===== src/rtl/mouse_ps2_pkg.sv =====
// -----------------------------------------------------------------------------
// mouse_ps2_pkg
// Shared definitions for the PS/2 mouse host-to-device command path:
//   - ps2_state_e       : command sender FSM state encoding
//   - CMD_*             : common mouse command bytes
//   - PS2_FRAME_BITS    : number of device clock falling edges in one
//                         host-to-device frame (8 data + parity + stop + ack)
//   - odd_parity()      : parity bit that makes data+parity an odd count of 1s
// -----------------------------------------------------------------------------
package mouse_ps2_pkg;

  typedef enum logic [2:0] {
    ST_IDLE      = 3'd0,
    ST_INHIBIT   = 3'd1,
    ST_SEND      = 3'd2,
    ST_ACK       = 3'd3,
    ST_WAIT_IDLE = 3'd4
  } ps2_state_e;

  localparam logic [7:0] CMD_RESET         = 8'hFF;
  localparam logic [7:0] CMD_ENABLE_REPORT = 8'hF4;
  localparam logic [7:0] CMD_SET_RATE      = 8'hF3;

  localparam int unsigned PS2_FRAME_BITS = 11;

  function automatic logic odd_parity(input logic [7:0] data);
    return ~^data;
  endfunction

endpackage


===== src/rtl/ps2_line_sync.sv =====
// -----------------------------------------------------------------------------
// ps2_line_sync
// Brings the raw PS/2 clock and data line levels into the clk domain and
// detects falling edges of the synchronized PS/2 clock.
// Ports:
//   clk_i        system clock
//   rst_i        synchronous active-high reset (lines treated as idle-high)
//   ps2_clk_i    raw PS/2 clock line level
//   ps2_data_i   raw PS/2 data line level
//   clk_sync_o   synchronized PS/2 clock level
//   data_sync_o  synchronized PS/2 data level
//   clk_fall_o   one-cycle strobe on a synchronized 1->0 clock transition
// -----------------------------------------------------------------------------
module ps2_line_sync (
  input  logic clk_i,
  input  logic rst_i,
  input  logic ps2_clk_i,
  input  logic ps2_data_i,
  output logic clk_sync_o,
  output logic data_sync_o,
  output logic clk_fall_o
);

  logic clk_meta_q;
  logic clk_sync_q;
  logic clk_prev_q;
  logic data_meta_q;
  logic data_sync_q;

  // Two-flop synchronizers plus a delayed copy of the synchronized clock.
  // Reset to 1 so an idle bus never produces a spurious edge after reset.
  always_ff @(posedge clk_i) begin
    if (rst_i) begin
      clk_meta_q  <= 1'b1;
      clk_sync_q  <= 1'b1;
      clk_prev_q  <= 1'b1;
      data_meta_q <= 1'b1;
      data_sync_q <= 1'b1;
    end else begin
      clk_meta_q  <= ps2_clk_i;
      clk_sync_q  <= clk_meta_q;
      clk_prev_q  <= clk_sync_q;
      data_meta_q <= ps2_data_i;
      data_sync_q <= data_meta_q;
    end
  end

  assign clk_sync_o  = clk_sync_q;
  assign data_sync_o = data_sync_q;
  assign clk_fall_o  = clk_prev_q & ~clk_sync_q;

endmodule


===== src/rtl/mouse_cmd_sender.sv =====
// -----------------------------------------------------------------------------
// mouse_cmd_sender
// Sends one command byte from the host to a PS/2 mouse: inhibits the bus,
// requests to send, shifts out data/parity/stop on the device's clock, then
// samples the device acknowledge.
// Parameters:
//   INHIBIT_CYCLES  clk cycles the PS/2 clock is held low before the request
//   TIMEOUT_CYCLES  max clk cycles allowed between device clock falling edges
// Ports:
//   clk, rst                 system clock, synchronous active-high reset
//   cmd_valid/cmd_data       command byte offer
//   cmd_ready                high only while idle; accept = valid & ready
//   ps2_clk_in/ps2_data_in   raw PS/2 line levels
//   ps2_clk_oe/ps2_data_oe   1 = pull the line low, 0 = release
//   busy                     high whenever a transfer is in progress
//   done                     one-cycle pulse when a transfer ends
//   ack_ok                   valid with done: 1 = device acknowledged
//   err                      one-cycle pulse with done on NACK or timeout
// -----------------------------------------------------------------------------
module mouse_cmd_sender
  import mouse_ps2_pkg::*;
#(
  parameter int unsigned INHIBIT_CYCLES = 10000,
  parameter int unsigned TIMEOUT_CYCLES = 2000000
) (
  input  logic       clk,
  input  logic       rst,
  input  logic       cmd_valid,
  input  logic [7:0] cmd_data,
  output logic       cmd_ready,
  input  logic       ps2_clk_in,
  input  logic       ps2_data_in,
  output logic       ps2_clk_oe,
  output logic       ps2_data_oe,
  output logic       busy,
  output logic       done,
  output logic       ack_ok,
  output logic       err
);

  localparam int unsigned CNT_MAX = (INHIBIT_CYCLES > TIMEOUT_CYCLES) ?
                                    INHIBIT_CYCLES : TIMEOUT_CYCLES;
  localparam int          CNT_W   = $clog2(CNT_MAX + 1);

  localparam logic [CNT_W-1:0] INHIBIT_LAST = CNT_W'(INHIBIT_CYCLES - 1);
  localparam logic [CNT_W-1:0] TIMEOUT_LAST = CNT_W'(TIMEOUT_CYCLES - 1);
  localparam logic [CNT_W-1:0] CNT_ONE      = CNT_W'(1);

  // bit_cnt_q holds the number of falling edges already seen in SEND, so the
  // edge being handled is bit_cnt_q + 1.
  localparam logic [3:0] DATA_EDGES = 4'd8;
  localparam logic [3:0] PARITY_IDX = 4'(PS2_FRAME_BITS - 3);
  localparam logic [3:0] STOP_IDX   = 4'(PS2_FRAME_BITS - 2);

  ps2_state_e       state_q,   state_d;
  logic [7:0]       byte_q,    byte_d;
  logic             parity_q,  parity_d;
  logic [3:0]       bit_cnt_q, bit_cnt_d;
  logic [CNT_W-1:0] cyc_cnt_q, cyc_cnt_d;
  logic             clk_oe_q,  clk_oe_d;
  logic             data_oe_q, data_oe_d;
  logic             ack_q,     ack_d;
  logic             done_q,    done_d;
  logic             ack_ok_q,  ack_ok_d;
  logic             err_q,     err_d;
  logic             ready_q,   ready_d;
  logic             busy_q,    busy_d;

  logic clk_sync_s;
  logic data_sync_s;
  logic clk_fall_s;
  logic timeout_s;
  logic watched_s;

  ps2_line_sync u_line_sync (
    .clk_i       (clk),
    .rst_i       (rst),
    .ps2_clk_i   (ps2_clk_in),
    .ps2_data_i  (ps2_data_in),
    .clk_sync_o  (clk_sync_s),
    .data_sync_o (data_sync_s),
    .clk_fall_o  (clk_fall_s)
  );

  // A falling edge in the same cycle restarts the window, so it beats the timeout.
  assign timeout_s = (cyc_cnt_q == TIMEOUT_LAST) && !clk_fall_s;
  assign watched_s = (state_q == ST_SEND) || (state_q == ST_ACK) ||
                     (state_q == ST_WAIT_IDLE);

  // Next-state, line-drive and completion decode.
  always_comb begin
    state_d   = state_q;
    byte_d    = byte_q;
    parity_d  = parity_q;
    bit_cnt_d = bit_cnt_q;
    clk_oe_d  = clk_oe_q;
    data_oe_d = data_oe_q;
    ack_d     = ack_q;
    done_d    = 1'b0;
    ack_ok_d  = 1'b0;
    err_d     = 1'b0;

    case (state_q)
      ST_IDLE: begin
        clk_oe_d  = 1'b0;
        data_oe_d = 1'b0;
        bit_cnt_d = 4'd0;
        ack_d     = 1'b0;
        if (cmd_valid) begin
          byte_d   = cmd_data;
          parity_d = odd_parity(cmd_data);
          clk_oe_d = 1'b1;
          state_d  = ST_INHIBIT;
        end else begin
          state_d  = ST_IDLE;
        end
      end

      ST_INHIBIT: begin
        // Clock release and start bit switch in the same register update,
        // so both drivers are never seen active together.
        if (cyc_cnt_q == INHIBIT_LAST) begin
          clk_oe_d  = 1'b0;
          data_oe_d = 1'b1;
          state_d   = ST_SEND;
        end else begin
          clk_oe_d  = 1'b1;
          data_oe_d = 1'b0;
        end
      end

      ST_SEND: begin
        if (clk_fall_s) begin
          bit_cnt_d = bit_cnt_q + 4'd1;
          if (bit_cnt_q < DATA_EDGES) begin
            data_oe_d = ~byte_q[bit_cnt_q[2:0]];
          end else if (bit_cnt_q == PARITY_IDX) begin
            data_oe_d = ~parity_q;
          end else begin
            // Stop bit: release data and wait for the acknowledge edge.
            data_oe_d = 1'b0;
            state_d   = ST_ACK;
          end
        end else begin
          bit_cnt_d = bit_cnt_q;
        end
      end

      ST_ACK: begin
        if (clk_fall_s) begin
          ack_d   = ~data_sync_s;
          state_d = ST_WAIT_IDLE;
        end else begin
          ack_d   = ack_q;
        end
      end

      ST_WAIT_IDLE: begin
        if (clk_sync_s && data_sync_s) begin
          done_d   = 1'b1;
          ack_ok_d = ack_q;
          err_d    = ~ack_q;
          state_d  = ST_IDLE;
        end else begin
          state_d  = ST_WAIT_IDLE;
        end
      end

      default: begin
        clk_oe_d  = 1'b0;
        data_oe_d = 1'b0;
        state_d   = ST_IDLE;
      end
    endcase

    // Device went silent: abandon the transfer and report failure.
    if (timeout_s && watched_s) begin
      clk_oe_d  = 1'b0;
      data_oe_d = 1'b0;
      done_d    = 1'b1;
      ack_ok_d  = 1'b0;
      err_d     = 1'b1;
      state_d   = ST_IDLE;
    end else begin
      err_d     = err_d;
    end

    ready_d = (state_d == ST_IDLE);
    busy_d  = (state_d != ST_IDLE);
  end

  // Cycle counter: restarts on every state change and on every device clock
  // edge that the current state listens to; our own inhibit pulls the clock
  // low, so edges during INHIBIT must not stretch the inhibit time.
  always_comb begin
    if (state_d != state_q) begin
      cyc_cnt_d = {CNT_W{1'b0}};
    end else if (state_q == ST_IDLE) begin
      cyc_cnt_d = {CNT_W{1'b0}};
    end else if (clk_fall_s && (state_q != ST_INHIBIT)) begin
      cyc_cnt_d = {CNT_W{1'b0}};
    end else begin
      cyc_cnt_d = cyc_cnt_q + CNT_ONE;
    end
  end

  // State and output registers.
  always_ff @(posedge clk) begin
    if (rst) begin
      state_q   <= ST_IDLE;
      byte_q    <= 8'h00;
      parity_q  <= 1'b0;
      bit_cnt_q <= 4'd0;
      cyc_cnt_q <= {CNT_W{1'b0}};
      clk_oe_q  <= 1'b0;
      data_oe_q <= 1'b0;
      ack_q     <= 1'b0;
      done_q    <= 1'b0;
      ack_ok_q  <= 1'b0;
      err_q     <= 1'b0;
      ready_q   <= 1'b1;
      busy_q    <= 1'b0;
    end else begin
      state_q   <= state_d;
      byte_q    <= byte_d;
      parity_q  <= parity_d;
      bit_cnt_q <= bit_cnt_d;
      cyc_cnt_q <= cyc_cnt_d;
      clk_oe_q  <= clk_oe_d;
      data_oe_q <= data_oe_d;
      ack_q     <= ack_d;
      done_q    <= done_d;
      ack_ok_q  <= ack_ok_d;
      err_q     <= err_d;
      ready_q   <= ready_d;
      busy_q    <= busy_d;
    end
  end

  assign cmd_ready   = ready_q;
  assign busy        = busy_q;
  assign ps2_clk_oe  = clk_oe_q;
  assign ps2_data_oe = data_oe_q;
  assign done        = done_q;
  assign ack_ok      = ack_ok_q;
  assign err         = err_q;

endmodule


===== config.mk =====
export PLATFORM = ihp-sg13g2
export DESIGN_NAME = mouse_cmd_sender
export DESIGN_NICKNAME = d
export VERILOG_FILES = /design/src/rtl/mouse_ps2_pkg.sv /design/src/rtl/ps2_line_sync.sv /design/src/rtl/mouse_cmd_sender.sv
export SDC_FILE = /design/constraint.sdc
export NUM_CORES = 1
export LEC_CHECK = 0
export BUFFER_PORTS_ARGS = -buffer_cell sg13g2_buf_1
export CORE_UTILIZATION = 35
export DETAILED_ROUTE_END_ITERATION = 10
export GPL_ROUTABILITY_DRIVEN = 0
export PLACE_DENSITY = 0.58
export SKIP_LAST_GASP = 1
export SLEW_MARGIN = 20
export SYNTH_ARGS = -nofsm -noshare
export SYNTH_HDL_FRONTEND = slang
export SYNTH_SLANG_ARGS = --single-unit

===== constraint.sdc =====
create_clock -name clk -period 1.7 [get_ports clk]
set_input_delay 0.34 -clock clk [delete_from_list [all_inputs] [get_ports clk]]
set_output_delay 0.34 -clock clk [all_outputs]
set_load 0.02 [all_outputs]

==> results of run 1 <==
## cells in the mapped netlist (9+ instances only)
| cell | n |
|---|---|
| or2_1 | 10 |
| nand3_1 | 9 |
| nand4_1 | 12 |
| xnor2_1 | 14 |
| nand2_1 | 36 |
| dfrbpq_1 | 50 |
| nor2_1 | 36 |
| xor2_1 | 13 |
| o21ai_1 | 9 |
| nor3_1 | 10 |
| a21oi_1 | 19 |
## routing by layer
layer,global-route usage (%),routed length (µm),vias to the layer above
Metal1,-,-,1111
Metal2,11.3,3540,895
Metal3,7.87,3380,17
Metal4,0,87,0
Metal5,0,0,-
## per-stage QoR
| step | setup WS (ns) | instances | hold slack, ns |
|---|---|---|---|
| final | 0.200 | 362 | 0.266 |
| after global routing | 0.0430 | 362 | 0.243 |
| after CTS | 0.188 | 362 | 0.255 |
| after detailed placement | 0.204 | 347 | 0.272 |
| after global placement | 0.252 | 347 | 0.269 |
| after floorplan | 0.494 | 327 | 0.266 |
## cells by family (layout without fill, tap and decap cells)
logic type	Yosys count	in the layout	synth area share, %
simple gates	142	142	27.0
flops	50	50	52.0
compound gates	36	36	7.43
xor+xnor	27	27	8.32
buf+inv	19	54	3.08
mux	3	3	2.00
other cells	1	50	0.154
## critical path, stage by stage (launching register included)
cell and delay (ns):
dfrbpq_1 0.25, and4_2 0.23, and4_1 0.19, nand4_1 0.23, nand4_1 0.22, buf_1 0.20
nor2_1 0.07
## path summary, 6_finish.rpt
kind,end,slack [ns],cells after the start
setup / recovery,cyc_cnt_q[1],0.20,6
hold / removal,u_line_sync.clk_meta_q,0.27,2
setup reg to reg,cyc_cnt_q[1],0.20,6
hold reg to reg,u_line_sync.data_sync_o,0.29,1
## layout make-up
cell class / count / area [µm²]
Fill cell: 851 / 7760
Timing Repair Buffer: 31 / 227
Multi-Input combinational cell: 208 / 2110
Tie cell: 50 / 363
Sequential cell: 50 / 2450
Clock inverter: 6 / 32.7
Clock buffer: 9 / 131
Inverter: 8 / 43.5
## flip-flops by register name (all words and copies together) (netlist names)
name and count:
ack_ok 1, ack_q 1, bit_cnt_q 4, busy 1
byte_q 8, cmd_ready 1, cyc_cnt_q 21, done 1
err 1, parity_q 1, ps2_clk_oe 1, ps2_data_oe 1
state_q 3, u_line_sync.clk_meta_q 1, u_line_sync.clk_prev_q 1, u_line_sync.clk_sync_o 1
u_line_sync.data_meta_q 1, u_line_sync.data_sync_o 1
## power by group
group          internal, mW  total, mW  switching, mW
registers              1.60       1.61        0.00919
logic                0.0363      0.101         0.0648
clock network         0.206      0.468          0.262
total                  1.84       2.18          0.336
==> flow_metrics.env, run 1 <==
export IMPL_rr_startpoint="cyc_cnt_q[0]"
export IMPL_htree_levels=3
export IMPL_ys_types=31
export IMPL_dpl_cell_area_mm2=0.00519
export IMPL_pin_count=20
export IMPL_cp_start_kind="register"
export IMPL_power_mw=2.18
export IMPL_worst_pin_slew_ns=0.375
export IMPL_diodes=0
export IMPL_die_h_um=151
export IMPL_synthTopCellsByArea="dfrbpq_1, nand2_1, nor2_1"
export IMPL_path_max_fanout=8
export IMPL_leakagePower_nw=493
export IMPL_yosysTopAreaCell="dfrbpq_1"
export IMPL_drt_vias_per_instance=5.59
export IMPL_synth_top_cell_area_share_pct=52.0
export IMPL_place_hpwl_um=5380
export IMPL_synth_avg_cell_area_um2=16.9
export IMPL_grt_use_total_pct=4.69
export IMPL_wirelength_um=7010
export IMPL_postRouteAntennaNets=0
export IMPL_relSlewSlack_pct=85.1
export IMPL_cts_root_buf="buf_4"
export IMPL_drc=0
export IMPL_post_route_min_period_ns=1.50
export IMPL_worstHoldStart="ps2_clk_in"
export IMPL_initial_core_util_pct=35.9
export IMPL_drv_cap=0
export IMPL_die_w_um=151
export IMPL_insertion_delay_ns=0.24
export IMPL_gr_total_overflow=0
export IMPL_ys_seq_elements=50
export IMPL_drive_gt1_share_pct=4.42
export IMPL_fp_coreArea_mm2=0.0131
export IMPL_die_area_mm2=0.0228
export IMPL_portBuffers=19
export IMPL_grt_pass1_wl_um=12200
export IMPL_hold_class="input pin to register"
export IMPL_clock_sinks=50
export IMPL_post_cts_resized=0
export IMPL_final_hold_viol_count=0
export IMPL_grt_pass1_vias=2193
export IMPL_worst_clock_skew_ns=0.00795
export IMPL_tritoncts="built"
export IMPL_first_iter_violations=144
export IMPL_grt_max_degree=9
export IMPL_numCtsBuffers=9
export IMPL_clk_path_buf_depth=2
export IMPL_status="complete, no violations"
export IMPL_synthCells=278
export IMPL_rsz0062_at_grt="false"
export IMPL_drv_slew=0
export IMPL_worst_setup_path_type="register to register"
export IMPL_tap_cells=0
export IMPL_num_rows=30
export IMPL_syn_area_mm2=0.00471
export IMPL_firstDrtPassIters=4
export IMPL_startpoint="cyc_cnt_q[0]"
export IMPL_ys_dominant_reg_cell="dfrbpq_1"
export IMPL_cp_required_ns=1.82
export IMPL_drv_fanout=0
export IMPL_tns_ns=0
export IMPL_p_per_area_mw_per_mm2=407
export IMPL_antenna_found_initial=0
export IMPL_cp_arrival_ns=1.62
export IMPL_cts_hold_buffers_added=0
export IMPL_ys_warn_count=1
export IMPL_setup_viol=0
export IMPL_vias=2023
export IMPL_fmax_mhz=667
export IMPL_routed_wire_length_per_instance_um=19.4
export IMPL_fin_util_pct=40.8
export IMPL_fin_area_mm2=0.00536
export IMPL_synth_seq_area_share_pct=52.0
export IMPL_vdd_ir_drop_max_mv=3.30
export IMPL_post_route_period_util_pct=88.2
export IMPL_end_kind="register"
export IMPL_fin_nets=371
export IMPL_final_cell_mix="dfrbpq_1, tiehi, nor2_1, nand2_1, buf_1"
export IMPL_clk_pin_slew_ns=0.05
export IMPL_cts_setup_buffers=0
export IMPL_syn2layout_area_growth_pct=13.7
Power figures use the tool's default switching activity.
==> run 2: changes to the inputs <==
Settings changed: CORE_ASPECT_RATIO set to 0.5.
==> flow_metrics.env, run 2 (same netlist as run 1, synthesis figures left out) <==
export IMPL_clk_path_buf_depth=2
export IMPL_cp_arrival_ns=1.52
export IMPL_fin_nets=372
export IMPL_pin_count=20
export IMPL_dpl_cell_area_mm2=0.00520
export IMPL_cts_hold_buffers_added=0
export IMPL_tns_ns=0
export IMPL_vdd_ir_drop_max_mv=4.33
export IMPL_post_cts_resized=0
export IMPL_rsz0062_at_grt="false"
export IMPL_power_frac_comb_pct=4.2
export IMPL_relSlewSlack_pct=87.5
export IMPL_startpoint="cyc_cnt_q[0]"
export IMPL_grt_pass1_wl_um=12600
export IMPL_fp_coreArea_mm2=0.0130
export IMPL_insertion_delay_ns=0.17
export IMPL_power_switching_mw=0.368
export IMPL_syn2layout_area_growth_pct=15.5
export IMPL_diodes=0
export IMPL_nFillCells=800
export IMPL_tap_cells=0
export IMPL_die_area_mm2=0.0233
export IMPL_status="complete, no violations"
export IMPL_drt_vias_per_instance=5.52
export IMPL_worst_pin_slew_ns=0.314
export IMPL_p_int_mw=2.04
export IMPL_grt_pass1_vias=2094
export IMPL_fin_area_mm2=0.00544
export IMPL_cp_required_ns=1.75
export IMPL_wirelength_um=7430
export IMPL_worst_setup_path_type="register to register"
export IMPL_grt_max_degree=9
export IMPL_path_max_fanout=7
export IMPL_cts_root_buf="buf_8"
export IMPL_end_kind="register"
export IMPL_initial_core_util_pct=36.3
export IMPL_portBuffers=19
export IMPL_sequentialPowerShare_pct=67.0
export IMPL_drv_fanout=0
export IMPL_reg_top3="cyc_cnt_q: 21 flops, byte_q: 8 flops, bit_cnt_q: 4 flops"
export IMPL_largest_reg_flops=21
export IMPL_grt_use_total_pct=4.61
export IMPL_drive_gt1_share_pct=4.13
export IMPL_tritoncts="built"
export IMPL_htree_levels=3
export IMPL_sw_frac_of_total_pct=15.3
export IMPL_drv_slew=0
export IMPL_postRouteAntennaNets=0
export IMPL_final_cell_mix="dfrbpq_1, tiehi, nor2_1, nand2_1, buf_1"
export IMPL_antenna_found_initial=0
export IMPL_firstDrtPassIters=4
export IMPL_vias=2002
export IMPL_hold_class="register to register"
export IMPL_cp_start_kind="register"
export IMPL_setup_ws_ns=0.236
export IMPL_die_w_um=199
export IMPL_gr_total_overflow=0
export IMPL_leakagePower_nw=491
export IMPL_worst_clock_skew_ns=0.00231
export IMPL_post_route_period_util_pct=86.1
export IMPL_place_ws_ns=0.253
export IMPL_setup_viol=0
export IMPL_worstHoldStart="u_line_sync.clk_meta_q"
export IMPL_clock_sinks=50
export IMPL_routed_wire_length_per_instance_um=20.5
export IMPL_die_h_um=117
export IMPL_numCtsBuffers=9
export IMPL_largest_register="cyc_cnt_q"
export IMPL_post_route_min_period_ns=1.46
export IMPL_p_per_area_mw_per_mm2=443
export IMPL_rr_startpoint="cyc_cnt_q[0]"
export IMPL_fmax_mhz=683
export IMPL_drv_cap=0
export IMPL_clockPowerShare_pct=28.8
export IMPL_num_rows=21
export IMPL_drc=0
export IMPL_cts_setup_buffers=0
export IMPL_final_hold_viol_count=0
export IMPL_place_hpwl_um=5820
export IMPL_first_iter_violations=88
export IMPL_clk_pin_slew_ns=0.03
## run 2: critical path, stage by stage (launching register included)
cell      delay [ns]
dfrbpq_1        0.24
and4_2          0.22
and4_1          0.20
nand4_1         0.24
nand4_1         0.20
buf_1           0.18
nor2_1          0.06
## run 2: layer usage
metal	wire length (µm)	part of all wire, %	track usage (%)
Metal2	4310	58	12.2
Metal4	125	1.7	0
Metal3	2990	40	6.80
Metal5	0	0	0
## run 2: cell type report
cell class,instances,area (µm²),area share (%)
clock buffers,9,212,3.90
clock inverters,6,32.7,0.600
repair buffers,32,232,4.27
inverters,8,43.5,0.800
multi-input cells,208,2110,38.8
tie cells,50,363,6.67
flip-flops and latches,50,2450,45.0
## run 2: final timing paths
path / to / slack, ns / cells after the start
worst max register to register: cyc_cnt_q[5] / 0.24 / 6
worst min register to register: u_line_sync.clk_sync_o / 0.29 / 1
worst min-delay path: u_line_sync.clk_sync_o / 0.29 / 1
worst max-delay path: cyc_cnt_q[5] / 0.24 / 6
## run 2: power groups by stage
stage	logic, mW	clock network [mW]	registers, mW
finish	0.102	0.694	1.62
global placement	0.0996	0	1.63
detailed placement	0.100	0	1.63
floorplan	0.0717	0	1.63
CTS	0.101	0.718	1.62
global route	0.116	0.766	1.62
## run 2: per-stage QoR
stage	power (mW)	cells	util (%)	hold WS, ns
global placement	1.73	348	40.0	0.270
CTS	2.44	363	41.9	0.294
finish	2.41	363	41.9	0.289
global route	2.50	363	41.9	0.302
floorplan	1.70	327	-	0.266
detailed placement	1.73	348	40.0	0.280
